<file path="config.mk">
export PLATFORM = ihp-sg13g2
export DESIGN_NAME = spike_ingress_arbiter
export DESIGN_NICKNAME = d
export VERILOG_FILES = /design/src/rtl/spike_ingress_arbiter.sv
export SDC_FILE = /design/constraint.sdc
export NUM_CORES = 1
export LEC_CHECK = 0
export BUFFER_PORTS_ARGS = -buffer_cell sg13g2_buf_2
export CAP_MARGIN = 20
export CORE_MARGIN = 20
export CORE_UTILIZATION = 43
export DETAILED_ROUTE_END_ITERATION = 16
export GPL_ROUTABILITY_DRIVEN = 0
export PLACE_DENSITY = 0.85
export SLEW_MARGIN = 30
export SYNTH_ARGS = -nofsm -noshare
export SYNTH_HDL_FRONTEND = slang
export SYNTH_SLANG_ARGS = --single-unit
export TNS_END_PERCENT = 10
</file>
<file path="constraint.sdc">
create_clock -name clk -period 1.1 [get_ports clk]
set_input_delay 0.055 -clock clk [delete_from_list [all_inputs] [get_ports clk]]
set_output_delay 0.055 -clock clk [all_outputs]
set_load 0.03 [all_outputs]
</file>
<file path="src/rtl/spike_ingress_arbiter.sv">
// rtl/spike_ingress_arbiter.sv - round-robin spike source arbiter with fault drain window
//
// Purpose: shares the grid's single spike input between NUM_REQ sources. One
// requester is granted per cycle by round-robin, and its operand pair is
// forwarded as a registered beat. A rising edge on fault_in quiesces the grid
// input for DRAIN_CYCLES cycles so the grid can reroute around the failed node.
//
// Ports:
//   clk, rst_n        clock, asynchronous active-low reset
//   req_valid         per-requester spike pending
//   req_data_a/_b     packed operands, requester i at [i*DATA_W +: DATA_W]
//   req_ready         one-hot grant (combinational)
//   fault_in          fault level from the monitor
//   grid_valid        registered beat valid
//   grid_data_a/_b    registered operands of the granted requester
//   grid_fault        registered copy of fault_in
//   grant_id          requester index carried by the current beat
//   reroute_busy      high while draining
//   grant_total       saturating grant counter (SPIKE_ARB_STATS_EN), else 0
//
// Optional feature macro: SPIKE_ARB_STATS_EN
module spike_ingress_arbiter #(
  parameter int NUM_REQ      = 4,
  parameter int DATA_W       = 8,
  parameter int DRAIN_CYCLES = 6,
  parameter int ID_W         = 2
) (
  input  logic                      clk,
  input  logic                      rst_n,
  input  logic [NUM_REQ-1:0]        req_valid,
  input  logic [NUM_REQ*DATA_W-1:0] req_data_a,
  input  logic [NUM_REQ*DATA_W-1:0] req_data_b,
  output logic [NUM_REQ-1:0]        req_ready,
  input  logic                      fault_in,
  output logic                      grid_valid,
  output logic [DATA_W-1:0]         grid_data_a,
  output logic [DATA_W-1:0]         grid_data_b,
  output logic                      grid_fault,
  output logic [ID_W-1:0]           grant_id,
  output logic                      reroute_busy,
  output logic [15:0]               grant_total
);

  typedef enum logic {RUN, DRAIN} state_t;

  state_t          state, state_nxt;
  logic [7:0]      drain_cnt, drain_cnt_nxt;
  logic [ID_W-1:0] rr_ptr;
  logic            fault_q;
  logic            fault_rise;
  logic            grant;
  logic [ID_W-1:0] grant_idx;
  logic [ID_W-1:0] idx;

  assign fault_rise = fault_in & ~fault_q;

  // Round-robin search starting just after the last granted requester.
  // rst_n is folded in so req_ready reads 0 while reset is asserted.
  always_comb begin
    grant     = 1'b0;
    grant_idx = rr_ptr;
    idx       = rr_ptr;
    req_ready = '0;
    for (int k = 1; k <= NUM_REQ; k++) begin
      idx = ID_W'((int'(rr_ptr) + k) % NUM_REQ);
      if (!grant && req_valid[idx]) begin
        grant     = 1'b1;
        grant_idx = idx;
      end
    end
    if (!rst_n || state != RUN || fault_rise) begin
      grant = 1'b0;
    end
    if (grant) begin
      req_ready[grant_idx] = 1'b1;
    end
  end

  // Next state and drain counter. A rising edge in DRAIN restarts the window.
  always_comb begin
    state_nxt     = state;
    drain_cnt_nxt = drain_cnt;
    case (state)
      RUN: begin
        if (fault_rise) begin
          state_nxt     = DRAIN;
          drain_cnt_nxt = 8'(DRAIN_CYCLES);
        end
      end
      DRAIN: begin
        if (fault_rise) begin
          drain_cnt_nxt = 8'(DRAIN_CYCLES);
        end else if (drain_cnt == 8'd1) begin
          state_nxt     = RUN;
          drain_cnt_nxt = 8'd0;
        end else begin
          drain_cnt_nxt = drain_cnt - 8'd1;
        end
      end
      default: begin
        state_nxt     = RUN;
        drain_cnt_nxt = 8'd0;
      end
    endcase
  end

  always_ff @(posedge clk or negedge rst_n) begin
    if (!rst_n) begin
      state        <= RUN;
      drain_cnt    <= 8'd0;
      rr_ptr       <= ID_W'(NUM_REQ - 1);
      fault_q      <= 1'b0;
      grid_valid   <= 1'b0;
      grid_data_a  <= '0;
      grid_data_b  <= '0;
      grant_id     <= '0;
      reroute_busy <= 1'b0;
    end else begin
      state        <= state_nxt;
      drain_cnt    <= drain_cnt_nxt;
      fault_q      <= fault_in;
      reroute_busy <= (state_nxt == DRAIN);
      grid_valid   <= grant;
      if (grant) begin
        rr_ptr      <= grant_idx;
        grant_id    <= grant_idx;
        grid_data_a <= req_data_a[int'(grant_idx)*DATA_W +: DATA_W];
        grid_data_b <= req_data_b[int'(grant_idx)*DATA_W +: DATA_W];
      end
    end
  end

  assign grid_fault = fault_q;

`ifdef SPIKE_ARB_STATS_EN
  logic [15:0] grant_cnt;

  always_ff @(posedge clk or negedge rst_n) begin
    if (!rst_n) begin
      grant_cnt <= 16'h0000;
    end else if (grant && grant_cnt != 16'hFFFF) begin
      grant_cnt <= grant_cnt + 16'h0001;
    end
  end

  assign grant_total = grant_cnt;
`else
  assign grant_total = 16'h0000;
`endif

endmodule

</file>
### Yosys cells after proc, flatten, opt, wreduce, memory -nomap -nowiden

Index checks and enable logic that the tools add are counted.

* add/subtract/negate cells: 5
* order comparisons: 6
* equal/unequal tests: 2
* shift operators: 2
* muxes and demuxes: 28
* bitwise operators: 3
* reductions and logical operators: 10

Operator list (number)
* variable part select 32 x 6 -> 8 bit: 2
* 2-to-1 mux 8 bit: 3
* case mux 8 bit (2 select lines): 1
* < comparator 2 x 3 -> 1 bit (second input constant): 5
* 2-to-1 mux 1 bit: 13
* binary-select mux 1 bit (select 2 bit): 4
* equality test 8 x 1 -> 1 bit (second input constant): 1
* 2-to-1 mux 2 bit: 4
* subtractor 8 x 1 -> 8 bit (second input constant): 1
* adder 2 x 1 -> 2 bit (second input constant): 2
* adder 2 bit (second input constant): 2
* logical AND 1 bit: 4
* zero test 1 bit: 4
* 2-to-1 mux 4 bit: 1
* demux 1 bit (select 2 bit): 1
* >= comparator 2 x 1 -> 1 bit (second input constant): 1
* logical OR 1 bit: 2
* inequality test 2 bit (second input constant): 1
* NOT 1 bit: 2
* case mux 1 bit (2 select lines): 1
* bitwise AND 1 bit: 1

* register bits after elaboration: 31
* bits of input ports: 71
* output and inout port bits: 41

### Logic depth before layout (Yosys ltp)

Gate-level depths: netlist of the first run.

* word-level depth: 18
* mapped depth: 9
* mapped depth without buffers: 6

### Least setup slack after synthesis of the first run

Ideal clock, no wire load.

* kind: register to register
* start: reg state
* end: reg drain_cnt[7]
* library setup time: 124 ps
* arrival: 989 ps
* path slack: -14 ps
* stages on the path, launching flop included: 7
* path buffers: 0
* period minus slack after synthesis: 1114 ps
* cells stage by stage: dfrbpq_1 -> nand2b_1 -> nor4_1 -> nand2b_1 -> nor3_1 -> xnor2_1 -> nor2_1

* word-level cells in the longest chain between the ends: 2
* elaborated cells on any way between the ends: 3
* classes of those cells: eq/ne (1); mux (1); bitwise (1)

Ends and longest elaborated chain
* start, declared: line 46 `state_t state, state_nxt;`
* start signal, assigned: line 119 `state <= state_nxt;`
* NOT 1 bit
* case mux 8 bit (2 select lines) or inequality test 2 bit (tied branches)
* end signal, assigned: line 120 `drain_cnt <= drain_cnt_nxt;`
* end, declared: line 47 `logic [7:0] drain_cnt, drain_cnt_nxt;`

Parallel ways exist; a longest one is shown, timed or not.
A chain may end at the register's enable or synchronous reset.

### Worst setup path in the final report of the first run

* start: reg rr_ptr[1]
* end: out req_ready[2]

* word-level cells in the longest chain between the ends: 18
* elaborated cells on any way between the ends: 33
* classes of those cells: add/sub (4); order compare (2); mux (20); reduce/logical (7)

Ends and longest elaborated chain
* start, declared: line 48 `logic [ID_W-1:0] rr_ptr;`
* start signal, assigned: line 111 `rr_ptr <= ID_W'(NUM_REQ - 1);`
* start signal, assigned: line 125 `rr_ptr <= grant_idx;`
* adder 2 x 1 -> 2 bit: line 65 `idx = ID_W'((int'(rr_ptr) + k) % NUM_REQ);`
* binary-select mux 1 bit (select 2 bit): line 66 `if (!grant && req_valid[idx]) begin`
* 2-to-1 mux 1 bit (implied by the code): line 66
* 2-to-1 mux 1 bit: line 66
* zero test 1 bit: line 66
* logical AND 1 bit: line 66
* 2-to-1 mux 1 bit: line 66
* zero test 1 bit: line 66
* (+2 left out)
* zero test 1 bit: line 66
* logical AND 1 bit: line 66
* 2-to-1 mux 2 bit: line 66
* < comparator 2 x 3 -> 1 bit (implied by the code) or >= comparator 2 x 1 -> 1 bit (tied branches): line 75 `req_ready[grant_idx] = 1'b1;`
* logical AND 1 bit (implied by the code): line 75
* 2-to-1 mux 1 bit (implied by the code): line 75
* demux 1 bit (select 2 bit): line 75
* 2-to-1 mux 4 bit (*): line 74 `if (grant) begin`
* end, declared: line 33 `output logic [NUM_REQ-1:0] req_ready,`

Mark *: on every way between the ends. The rest lies on a longest branch, timed or not. The select of a mux whose other input is x is not followed.

==> results of run 1 <==
-- state kept, by name, indices dropped and copies added, names as in the netlist --
name and count:
grant_id 2, drain_cnt 8, grid_data_b 8, state 1, grid_valid 1, rr_ptr 2, grid_fault 1, grid_data_a 8
-- critical path, stage by stage, from the launching register on --
cell and delay, ps:
sg13g2_dfrbpq_2 220, sg13g2_mux2_1 160, sg13g2_nand2_1 40, sg13g2_nand3_1 80, sg13g2_buf_2 130, sg13g2_nor2_2 70, sg13g2_and2_2 120, sg13g2_buf_8 80
-- Yosys cell counts --
cell type and number:
sg13g2_dfrbpq_1 31, sg13g2_nand2_1 23, sg13g2_buf_1 19, sg13g2_nor2_1 18, sg13g2_mux2_1 17, sg13g2_a221oi_1 16, sg13g2_inv_1 15, sg13g2_o21ai_1 13
sg13g2_a21o_1 12, sg13g2_a22oi_1 12, sg13g2_nor2b_1 10, sg13g2_a21oi_1 7, sg13g2_nand2b_1 6, sg13g2_and2_1 5, sg13g2_buf_2 4, sg13g2_nand3_1 3
sg13g2_xnor2_1 3, sg13g2_buf_4 2, sg13g2_buf_8 2, sg13g2_nor3_1 2, sg13g2_nor4_1 2, sg13g2_or2_1 2, sg13g2_xor2_1 2, sg13g2_inv_2 1
sg13g2_nand3b_1 1, sg13g2_nand4_1 1, sg13g2_nor2b_2 1, sg13g2_nor4_2 1, sg13g2_or4_1 1, sg13g2_tielo 1
-- where the power goes --
| part | switching, mW | internal (mW) |
|---|---|---|
| Combinational | 1.24 | 1.15 |
| Sequential | 0.186 | 2.13 |
| Clock | 0.287 | 0.363 |
| Total | 1.71 | 3.64 |
-- metrics by stage --
step | worst slack [ps] | utilization [%] | hold WS (ps)
final | -89.9 | 66.5 | 64.1
after floorplan | -11.2 | - | 87.2
after global placement | -50.7 | 60.4 | 153
after CTS | -114 | 66.1 | 60.9
after global routing | -144 | 66.5 | 55.4
after detailed placement | -94.7 | 60.4 | 154
-- cell families after synthesis --
family          Yosys count
other cells               1
flops                    31
simple gates             76
buf+inv                  43
compound gates           60
xor+xnor                  5
mux                      17
-- final timing paths --
path                       slack (ps)                       start                         end  cells after the start
min reg2reg                       280  grid_data_a[5]$_DFFE_PN0P_  grid_data_a[5]$_DFFE_PN0P_                      2
min in group asynchronous         160                       rst_n       rr_ptr[0]$_DFFE_PN1P_                      2
max in group asynchronous         520                       rst_n  grid_data_b[2]$_DFFE_PN0P_                      4
min                                60               req_data_b[7]  grid_data_b[7]$_DFFE_PN0P_                      3
max                               -90       rr_ptr[1]$_DFFE_PN1P_                req_ready[2]                      7
max reg2reg                       -80       rr_ptr[1]$_DFFE_PN1P_  grid_data_a[5]$_DFFE_PN0P_                      8
-- layout make-up --
cell class	count	area [sq um]	area share [%]
inverter	16	92.5	1.76
multi-input combinational	158	1770	33.7
sequential	31	1530	29.1
clock buffer	15	174	3.32
tie	16	116	2.21
clock inverter	1	5.44	0.104
timing repair buffer	156	1560	29.8
-- per-layer routing --
layer / part of all wire (%) / vias to the layer above / track usage (%)
Metal5: 0.12 / - / 0
Metal4: 4.2 / 3 / 0.136
Metal3: 43 / 70 / 12.2
Metal2: 53 / 944 / 20.4
Metal1: - / 1129 / -
-- timing repair --
item	CTS	global route
setup buffers	6	3
pin swaps	14	12
gates resized for setup	31	9
hold buffers	1	0
setup endpoints to repair	22	22
endpoints found under the hold margin	1	0
==> metrics.txt, run 1 <==
# TYPE chip_impl_metric gauge
chip_impl_info{name="cts_root_buffer",value="sg13g2_buf_4"} 1
chip_impl_metric{name="placedInstanceArea",unit="sq um"} 4760
chip_impl_info{name="mostFrequentLayoutCell",value="sg13g2_buf_2"} 1
chip_impl_metric{name="placeableCoreArea",unit="sq um"} 7890
chip_impl_metric{name="routed_wirelength",unit="um"} 9960
chip_impl_metric{name="area_growth",unit="%"} 46.2
chip_impl_info{name="synth.top_cells.by_area",value="sg13g2_dfrbpq_1, sg13g2_mux2_1, sg13g2_a221oi_1"} 1
chip_impl_metric{name="syn_area",unit="sq um"} 3590
chip_impl_metric{name="detailroute.wirelength.metal3",unit="um"} 4240
chip_impl_metric{name="final-setup-viol-count",unit=""} 20
chip_impl_metric{name="num_vias",unit=""} 2146
chip_impl_metric{name="grt_first_pass_wirelength",unit="um"} 15100
chip_impl_info{name="synth_largest_area_cell",value="sg13g2_dfrbpq_1"} 1
chip_impl_metric{name="grt_max_degree",unit=""} 9
chip_impl_metric{name="ir_worst_vdd",unit="V"} 0.0146
chip_impl_metric{name="number_of_antenna_violations_at_the_first_check_in_global_routing",unit=""} 0
chip_impl_metric{name="dr_wl_metal4",unit="um"} 420
chip_impl_metric{name="metal2Wirelength",unit="um"} 5280
chip_impl_metric{name="track_usage",unit="%"} 7.91
chip_impl_metric{name="final_max_tran_viols",unit=""} 0
chip_impl_info{name="critical_path_type",value="flip-flop to output port"} 1
chip_impl_metric{name="leakage",unit="nW"} 209
chip_impl_metric{name="finalNonFillerCells",unit=""} 393
chip_impl_metric{name="floorplan.die_area",unit="sq um"} 17300
chip_impl_metric{name="die_w",unit="um"} 131
chip_impl_metric{name="layout.filler_cells",unit=""} 365
chip_impl_metric{name="number_of_port_buffers",unit=""} 95
chip_impl_info{name="cts_tree",value="built"} 1
chip_impl_metric{name="htree_levels",unit=""} 3
chip_impl_metric{name="vias_in_the_first_global_route",unit=""} 2225
chip_impl_metric{name="fanout_violations",unit=""} 0
chip_impl_metric{name="drt_pass1_iterations",unit=""} 4
chip_impl_metric{name="post-place-cells",unit=""} 368
chip_impl_metric{name="post_synth_num_cell_types",unit=""} 30
chip_impl_metric{name="synth.yosys.seq_area_share",unit="%"} 42.3
chip_impl_metric{name="ant_nets",unit=""} 0
chip_impl_metric{name="cts_sinks",unit=""} 31
chip_impl_metric{name="slew_headroom",unit="%"} 90.8
chip_impl_metric{name="well_tap_count",unit=""} 0
chip_impl_metric{name="proportion_of_layout_cells_with_a_drive_suffix_above_1",unit="%"} 36.4
chip_impl_info{name="min-delay-path-class",value="primary input to flip-flop"} 1
chip_impl_info{name="rsz0062_at_grt",value="yes"} 1
chip_impl_metric{name="finalSetupTns",unit="ps"} -813
chip_impl_metric{name="fin_total_pwr",unit="mW"} 5.36
chip_impl_metric{name="fp.dieH",unit="um"} 131
chip_impl_info{name="failed_checks",value="setup timing"} 1
chip_impl_metric{name="min_period_over_period",unit="%"} 108
chip_impl_metric{name="worst_ep_arrival_time",unit="ps"} 1130
chip_impl_metric{name="fin_nets",unit=""} 459
chip_impl_metric{name="synth.top_cell.area_share",unit="%"} 42.3
chip_impl_info{name="start_kind",value="flip-flop"} 1
chip_impl_metric{name="postSynthAreaPerCell",unit="sq um"} 15.4
chip_impl_metric{name="synth_simple_gate_area_share",unit="%"} 18.0
chip_impl_metric{name="clock_latency",unit="ps"} 220
chip_impl_metric{name="final_setup_margin",unit="ps"} -89.9
chip_impl_metric{name="gr-total-overflow",unit=""} 0
chip_impl_metric{name="wl_per_cell",unit="um"} 25.3
chip_impl_metric{name="max-cap-violations",unit=""} 0
chip_impl_metric{name="drt-vias-per-instance",unit=""} 5.46
chip_impl_metric{name="fraction_of_the_mapped_netlist_area_in_compound_gates",unit="%"} 19.4
chip_impl_metric{name="final_hold_viol_count",unit=""} 0
chip_impl_metric{name="clock.fmax",unit="GHz"} 0.840
chip_impl_metric{name="rows",unit=""} 23
chip_impl_metric{name="antenna_cells_inserted",unit=""} 0
chip_impl_metric{name="pin_count",unit=""} 112
chip_impl_metric{name="initialDrtViolationCount",unit=""} 211
chip_impl_metric{name="yosysWarningCount",unit=""} 1
chip_impl_metric{name="cts-buffers-inserted",unit=""} 9
chip_impl_metric{name="power_density",unit="nW/um^2"} 1020
chip_impl_metric{name="clk_path_buf_depth",unit=""} 2
chip_impl_metric{name="critPathMaxFanout",unit=""} 4
chip_impl_metric{name="synthXorXnorAreaFrac",unit="%"} 2.02
chip_impl_metric{name="cp_data_required_time",unit="ps"} 1040
chip_impl_info{name="most-common-layout-cells",value="sg13g2_buf_2, sg13g2_buf_1, sg13g2_dfrbpq_1"} 1
chip_impl_metric{name="remaining_drc_errors",unit=""} 0
chip_impl_metric{name="hpwlAfterDp",unit="um"} 8170
chip_impl_metric{name="post-route-cell-area",unit="sq um"} 5250
chip_impl_info{name="synth_comb_area_leader",value="compound AO/OA/AOI/OAI gates"} 1
chip_impl_metric{name="muxShareOfSynthArea",unit="%"} 8.60
chip_impl_metric{name="synth_seq_cells",unit=""} 31
chip_impl_metric{name="tightestPinTransition",unit="ps"} 231
chip_impl_info{name="critPathCaptureType",value="output port"} 1
chip_impl_metric{name="fin_skew",unit="ps"} 6.59
chip_impl_metric{name="period_minus_slack",unit="ps"} 1190
chip_impl_metric{name="initial_utilization",unit="%"} 45.5
chip_impl_info{name="run_status",value="finished with violations"} 1
chip_impl_metric{name="clk_pin_slew",unit="ps"} 40
chip_impl_metric{name="syn-instance-count",unit=""} 233
No activity file was read; power rests on OpenSTA's default activity.
==> run 2, diff against run 1 <==
--- a/config.mk
+++ b/config.mk
@@ -11,7 +11,7 @@
 export CORE_UTILIZATION = 43
 export DETAILED_ROUTE_END_ITERATION = 16
 export GPL_ROUTABILITY_DRIVEN = 0
-export PLACE_DENSITY = 0.85
+export PLACE_DENSITY = 0.74
 export SLEW_MARGIN = 30
 export SYNTH_ARGS = -nofsm -noshare
 export SYNTH_HDL_FRONTEND = slang
==> run 2 against run 1 <==
  * The run still ends with setup timing unresolved
  * Via count decreased by 1.2%
  * Largest cell class unchanged
  * Clock power about the same
  * Hold slack improved by 4.2 ps
  * Total power decreased by 1.4%
  * Critical path type is now flip-flop to flip-flop
  * Worst setup slack got worse by 53 ps
  * Design area decreased by 2.7%
  * Non-clock buffer count decreased by 11
  * Sequential power about the same
  * Register-to-register slack got worse by 60 ps
==> metrics.txt, run 2 (synthesized netlist as in run 1, its figures left out) <==
# TYPE chip_impl_metric gauge
chip_impl_info{name="run_status",value="finished with violations"} 1
chip_impl_info{name="failed_checks",value="setup timing"} 1
chip_impl_metric{name="ant_nets",unit=""} 0
chip_impl_info{name="critical_path.cell_chain",value="buf_8, nand3b_1, nand3_1, buf_4, buf_8, mux2_1, a221oi_1, o21ai_1"} 1
chip_impl_metric{name="well_tap_count",unit=""} 0
chip_impl_info{name="reg_top3",value="drain_cnt (8), grid_data_a (8), grid_data_b (8)"} 1
chip_impl_metric{name="min_period_over_period",unit="%"} 113
chip_impl_metric{name="post-place-cells",unit=""} 360
chip_impl_metric{name="die_w",unit="um"} 131
chip_impl_metric{name="dpl_worst_slack",unit="ps"} -145
chip_impl_metric{name="fanout_violations",unit=""} 0
chip_impl_metric{name="num_vias",unit=""} 2120
chip_impl_metric{name="track_usage",unit="%"} 8.27
chip_impl_metric{name="power_density",unit="nW/um^2"} 1030
chip_impl_info{name="critPathCaptureType",value="flip-flop"} 1
chip_impl_info{name="cts_root_buffer",value="sg13g2_buf_4"} 1
chip_impl_metric{name="remaining_drc_errors",unit=""} 0
chip_impl_metric{name="wl_per_cell",unit="um"} 26.7
chip_impl_metric{name="grt_max_degree",unit=""} 9
chip_impl_metric{name="finalSetupTns",unit="ps"} -1530
chip_impl_metric{name="fin_nets",unit=""} 448
chip_impl_info{name="rsz0062_at_grt",value="yes"} 1
chip_impl_metric{name="vias_in_the_first_global_route",unit=""} 2240
chip_impl_metric{name="pin_count",unit=""} 112
chip_impl_metric{name="rows",unit=""} 23
chip_impl_metric{name="leakage",unit="nW"} 205
chip_impl_metric{name="cpPeakStageDelay",unit="ps"} 220
chip_impl_metric{name="gr-total-overflow",unit=""} 0
chip_impl_info{name="cp_slowest_cell",value="sg13g2_dfrbpq_2"} 1
chip_impl_info{name="cts_tree",value="built"} 1
chip_impl_info{name="min-delay-path-class",value="primary input to flip-flop"} 1
chip_impl_metric{name="placeableCoreArea",unit="sq um"} 7890
chip_impl_metric{name="hpwlAfterDp",unit="um"} 8350
chip_impl_metric{name="final-setup-viol-count",unit=""} 20
chip_impl_metric{name="finalNonFillerCells",unit=""} 382
chip_impl_metric{name="timing.reg2reg.setup_slack",unit="ps"} -140
chip_impl_metric{name="proportion_of_layout_cells_with_a_drive_suffix_above_1",unit="%"} 35.3
chip_impl_info{name="topRoutingLayerUsed",value="Metal5"} 1
chip_impl_metric{name="clk_pin_slew",unit="ps"} 40
chip_impl_metric{name="antenna_cells_inserted",unit=""} 0
chip_impl_metric{name="initialDrtViolationCount",unit=""} 131
chip_impl_metric{name="clk_path_buf_depth",unit=""} 2
chip_impl_metric{name="ir_worst_vdd",unit="V"} 0.0125
chip_impl_metric{name="metal2Wirelength",unit="um"} 5610
chip_impl_metric{name="post-route-cell-area",unit="sq um"} 5110
chip_impl_metric{name="layout.filler_cells",unit=""} 434
chip_impl_metric{name="drt_pass1_iterations",unit=""} 4
chip_impl_metric{name="final_core_util",unit="%"} 64.8
chip_impl_metric{name="routed_wirelength",unit="um"} 10200
chip_impl_metric{name="cp_num_buf_inv",unit=""} 3
chip_impl_metric{name="clock.fmax",unit="GHz"} 0.805
chip_impl_info{name="start_kind",value="flip-flop"} 1
chip_impl_info{name="most-common-layout-cells",value="sg13g2_buf_2, sg13g2_buf_1, sg13g2_dfrbpq_1"} 1
chip_impl_metric{name="critPathMaxFanout",unit=""} 8
chip_impl_metric{name="cts_sinks",unit=""} 31
chip_impl_metric{name="initial_utilization",unit="%"} 45.5
chip_impl_metric{name="slew_headroom",unit="%"} 90.9
chip_impl_metric{name="area_growth",unit="%"} 42.3
chip_impl_metric{name="worst_ep_arrival_time",unit="ps"} 1340
chip_impl_metric{name="final_setup_margin",unit="ps"} -143
chip_impl_metric{name="hold_ws",unit="ps"} 68.3
chip_impl_metric{name="placedInstanceArea",unit="sq um"} 4760
chip_impl_metric{name="number_of_antenna_violations_at_the_first_check_in_global_routing",unit=""} 0
chip_impl_metric{name="drt-vias-per-instance",unit=""} 5.55
chip_impl_info{name="critical_path_type",value="flip-flop to flip-flop"} 1
chip_impl_metric{name="tightestPinTransition",unit="ps"} 229
chip_impl_metric{name="floorplan.die_area",unit="sq um"} 17300
chip_impl_info{name="critPathTopFamily",value="buffers and inverters"} 1
chip_impl_metric{name="number_of_port_buffers",unit=""} 95
chip_impl_info{name="path_common_cell",value="sg13g2_buf_8"} 1
chip_impl_metric{name="clock_latency",unit="ps"} 220
chip_impl_metric{name="cp_data_required_time",unit="ps"} 1200
chip_impl_metric{name="fin_total_pwr",unit="mW"} 5.28
chip_impl_metric{name="final_hold_viol_count",unit=""} 0
chip_impl_info{name="mostFrequentLayoutCell",value="sg13g2_buf_2"} 1
chip_impl_metric{name="final_max_tran_viols",unit=""} 0
chip_impl_metric{name="dr_wl_metal4",unit="um"} 330
chip_impl_metric{name="detailroute.wirelength.metal3",unit="um"} 4250
chip_impl_metric{name="fin_skew",unit="ps"} 8.29
chip_impl_metric{name="fp.dieH",unit="um"} 131
chip_impl_metric{name="max-cap-violations",unit=""} 0
chip_impl_metric{name="period_minus_slack",unit="ps"} 1240
chip_impl_metric{name="htree_levels",unit=""} 3
chip_impl_metric{name="grt_first_pass_wirelength",unit="um"} 15600
chip_impl_metric{name="cts-buffers-inserted",unit=""} 9
run 2: cell types whose count changed in the layout (fill, tap and decap cells not counted), sizes merged:
cell  before  now
buf      170  159
run 2: area by class of cell:
type / instances / area [sq um] / area share [%]
sequential: 31 / 1520 / 29.8
timing repair buffer: 145 / 1440 / 28.2
tie: 16 / 116 / 2.27
clock inverter: 1 / 5.44 / 0.107
clock buffer: 15 / 174 / 3.41
multi-input combinational: 158 / 1760 / 34.4
inverter: 16 / 92.5 / 1.81
run 2: report_power, final:
group	internal (mW)	total, mW	switching [mW]
logic	1.09	2.31	1.22
clock network	0.363	0.649	0.286
registers	2.13	2.32	0.195
total	3.58	5.28	1.70
run 2: worst paths after layout:
kind	startpoint	to	cells past startpoint
max reg2reg	rr_ptr[1]$_DFFE_PN1P_	grid_data_b[6]$_DFFE_PN0P_	8
max	rr_ptr[1]$_DFFE_PN1P_	grid_data_b[6]$_DFFE_PN0P_	8
min	req_data_a[6]	grid_data_a[6]$_DFFE_PN0P_	3
min reg2reg	grid_data_a[3]$_DFFE_PN0P_	grid_data_a[3]$_DFFE_PN0P_	2
max in group asynchronous	rst_n	grid_fault$_DFF_PN0_	4
min in group asynchronous	rst_n	rr_ptr[0]$_DFFE_PN1P_	2
run 2: tightest hold or removal path, stage by stage:
cell	delay, ps
sg13g2_buf_2	50
sg13g2_a221oi_1	70
sg13g2_a22oi_1	50
run 2: per-layer routing:
| metal | up-vias | track usage (%) |
|---|---|---|
| Metal1 | 1107 | - |
| Metal2 | 957 | 22.1 |
| Metal3 | 54 | 12.2 |
| Metal4 | 2 | 0.0814 |
| Metal5 | - | 0 |
run 2: what timing repair did:
item / 4_1_cts / 5_1_grt
gates resized for setup: 21 / 2
hold buffers: 1 / 0
setup buffers: 4 / 1
pin swaps: 10 / 3
setup endpoints to repair: 21 / 22
hold endpoints to repair: 1 / 0
==> run 3, diff against run 2 <==
--- a/config.mk
+++ b/config.mk
@@ -12,6 +12,7 @@
 export DETAILED_ROUTE_END_ITERATION = 16
 export GPL_ROUTABILITY_DRIVEN = 0
 export PLACE_DENSITY = 0.74
+export RECOVER_POWER = 25
 export SLEW_MARGIN = 30
 export SYNTH_ARGS = -nofsm -noshare
 export SYNTH_HDL_FRONTEND = slang
==> run 3 against run 2 <==
  * The flow still finishes with violations (setup timing)
  * Sequential share of layout area is essentially flat
  * Sequential power about the same
  * Clock skew hardly changed
  * Critical path depth stayed put
  * Flip-flop and latch count did not move
  * Worst setup slack about the same
  * Hold slack better by 0.94 ps
  * Routed wire length about the same
  * Critical path type unchanged
  * Critical endpoint unchanged
  * Highest routed layer unchanged
==> metrics.txt, run 3 (synthesized netlist as in run 1, its figures left out) <==
# TYPE chip_impl_metric gauge
chip_impl_info{name="run_status",value="finished with violations"} 1
chip_impl_info{name="failed_checks",value="setup timing"} 1
chip_impl_metric{name="clock_latency",unit="ps"} 220
chip_impl_metric{name="max-cap-violations",unit=""} 0
chip_impl_metric{name="slew_headroom",unit="%"} 90.9
chip_impl_metric{name="routed_wirelength",unit="um"} 10200
chip_impl_metric{name="power_density",unit="nW/um^2"} 1030
chip_impl_metric{name="fp.dieH",unit="um"} 131
chip_impl_info{name="min_from",value="req_data_a[6]"} 1
chip_impl_metric{name="layout.filler_cells",unit=""} 435
chip_impl_metric{name="area_growth",unit="%"} 42.2
chip_impl_metric{name="min_period_over_period",unit="%"} 113
chip_impl_metric{name="grt_first_pass_wirelength",unit="um"} 15600
chip_impl_metric{name="finalNonFillerCells",unit=""} 382
chip_impl_metric{name="clock.fmax",unit="GHz"} 0.805
chip_impl_metric{name="globalRoutemetal2Util",unit="%"} 22.1
chip_impl_metric{name="grtUsagemetal4",unit="%"} 0.0814
chip_impl_metric{name="cp_data_required_time",unit="ps"} 1200
chip_impl_metric{name="floorplan.die_area",unit="sq um"} 17300
chip_impl_info{name="start_kind",value="flip-flop"} 1
chip_impl_metric{name="drt_pass1_iterations",unit=""} 4
chip_impl_info{name="cts_root_buffer",value="sg13g2_buf_4"} 1
chip_impl_metric{name="initial_utilization",unit="%"} 45.5
chip_impl_metric{name="gr-total-overflow",unit=""} 0
chip_impl_info{name="min-delay-path-class",value="primary input to flip-flop"} 1
chip_impl_metric{name="final-setup-viol-count",unit=""} 20
chip_impl_metric{name="detailroute.wirelength.metal3",unit="um"} 4250
chip_impl_metric{name="clk_path_buf_depth",unit=""} 2
chip_impl_metric{name="hpwlAfterDp",unit="um"} 8350
chip_impl_metric{name="final_hold_viol_count",unit=""} 0
chip_impl_info{name="most_used_routing_layer",value="Metal2"} 1
chip_impl_metric{name="grt_max_degree",unit=""} 9
chip_impl_metric{name="post-place-cells",unit=""} 360
chip_impl_metric{name="hold_ws",unit="ps"} 69.3
chip_impl_metric{name="cts-buffers-inserted",unit=""} 9
chip_impl_metric{name="die_w",unit="um"} 131
chip_impl_info{name="critical_path_type",value="flip-flop to flip-flop"} 1
chip_impl_metric{name="fanout_violations",unit=""} 0
chip_impl_info{name="mostFrequentLayoutCell",value="sg13g2_buf_2"} 1
chip_impl_metric{name="htree_levels",unit=""} 3
chip_impl_metric{name="leakage",unit="nW"} 205
chip_impl_metric{name="cts_sinks",unit=""} 31
chip_impl_metric{name="critPathMaxFanout",unit=""} 8
chip_impl_metric{name="placeableCoreArea",unit="sq um"} 7890
chip_impl_metric{name="final_setup_margin",unit="ps"} -143
chip_impl_metric{name="rows",unit=""} 23
chip_impl_metric{name="antenna_cells_inserted",unit=""} 0
chip_impl_info{name="reg2reg_from",value="rr_ptr[1]$_DFFE_PN1P_"} 1
chip_impl_metric{name="period_minus_slack",unit="ps"} 1240
chip_impl_metric{name="drt-vias-per-instance",unit=""} 5.55
chip_impl_metric{name="clk_pin_slew",unit="ps"} 40
chip_impl_metric{name="dpl_worst_slack",unit="ps"} -145
chip_impl_metric{name="fin_nets",unit=""} 448
chip_impl_metric{name="wl_per_cell",unit="um"} 26.7
chip_impl_metric{name="number_of_port_buffers",unit=""} 95
chip_impl_info{name="startpoint",value="rr_ptr[1]$_DFFE_PN1P_"} 1
chip_impl_metric{name="initialDrtViolationCount",unit=""} 132
chip_impl_info{name="cts_tree",value="built"} 1
chip_impl_metric{name="fin_skew",unit="ps"} 8.32
chip_impl_info{name="most-common-layout-cells",value="sg13g2_buf_2, sg13g2_buf_1, sg13g2_dfrbpq_1"} 1
chip_impl_metric{name="fin_total_pwr",unit="mW"} 5.28
chip_impl_metric{name="number_of_antenna_violations_at_the_first_check_in_global_routing",unit=""} 0
chip_impl_metric{name="ant_nets",unit=""} 0
chip_impl_metric{name="dr_wl_metal4",unit="um"} 330
chip_impl_metric{name="pin_count",unit=""} 112
chip_impl_metric{name="track_usage",unit="%"} 8.27
chip_impl_metric{name="final_core_util",unit="%"} 64.7
chip_impl_metric{name="final_max_tran_viols",unit=""} 0
chip_impl_metric{name="well_tap_count",unit=""} 0
chip_impl_metric{name="tightestPinTransition",unit="ps"} 229
chip_impl_metric{name="groute.layer.metal3.usage",unit="%"} 12.2
chip_impl_info{name="rsz0062_at_grt",value="yes"} 1
chip_impl_metric{name="ir_worst_vdd",unit="V"} 0.0125
chip_impl_metric{name="remaining_drc_errors",unit=""} 0
chip_impl_metric{name="metal2Wirelength",unit="um"} 5610
chip_impl_info{name="reg_top3",value="drain_cnt (8), grid_data_a (8), grid_data_b (8)"} 1
chip_impl_metric{name="vias_in_the_first_global_route",unit=""} 2240
chip_impl_metric{name="proportion_of_layout_cells_with_a_drive_suffix_above_1",unit="%"} 34.8
chip_impl_metric{name="num_vias",unit=""} 2120
chip_impl_metric{name="worst_ep_arrival_time",unit="ps"} 1340
chip_impl_info{name="critPathCaptureType",value="flip-flop"} 1
## run 3: what timing repair did
item	4_1_cts	5_1_grt
setup endpoints to repair	21	22
pin swaps	10	3
setup buffers	4	1
hold endpoints to repair	1	0
gates resized for setup	21	2
hold buffers	1	0
## run 3: worst paths after layout
check | to | slack (ps) | cells past startpoint
min | grid_data_a[6]$_DFFE_PN0P_ | 70 | 3
max reg2reg | grid_data_b[6]$_DFFE_PN0P_ | -140 | 8
max in group asynchronous | grid_fault$_DFF_PN0_ | 360 | 4
min in group asynchronous | rr_ptr[0]$_DFFE_PN1P_ | 200 | 2
min reg2reg | grid_data_a[3]$_DFFE_PN0P_ | 290 | 2
max | grid_data_b[6]$_DFFE_PN0P_ | -140 | 8
## run 3: power breakdown
group	total [mW]	switching (mW)	internal, mW
registers	2.32	0.195	2.13
logic	2.31	1.22	1.09
clock network	0.648	0.285	0.363
total	5.28	1.70	3.58
## run 3: stage by stage
step                area [sq um]  TNS, ps
global placement            4760     -423
floorplan                   3700    -11.2
finish                      5100    -1530
detailed placement          4760    -1190
CTS                         5090     -862
global route                5100    -2960
## run 3: critical path, stage by stage, from the launching register on
cell and delay, ps:
sg13g2_dfrbpq_2 220, sg13g2_buf_8 100, sg13g2_nand3b_1 110, sg13g2_nand3_1 80
sg13g2_buf_4 110, sg13g2_buf_8 90, sg13g2_mux2_1 160, sg13g2_a221oi_1 180
sg13g2_o21ai_1 90
## run 3: area by class of cell
class	instances	area [sq um]	area share (%)
Tie cell	16	116	2.28
Inverter	16	92.5	1.81
Clock inverter	1	5.44	0.107
Sequential cell	31	1520	29.9
Multi-Input combinational cell	158	1760	34.4
Timing Repair Buffer	145	1440	28.1
Clock buffer	15	174	3.41
## run 3: layer usage
| layer | vias to the layer above | part of all wire (%) |
|---|---|---|
| Metal5 | - | 0.020 |
| Metal4 | 2 | 3.2 |
| Metal3 | 54 | 42 |
| Metal2 | 957 | 55 |
| Metal1 | 1107 | - |
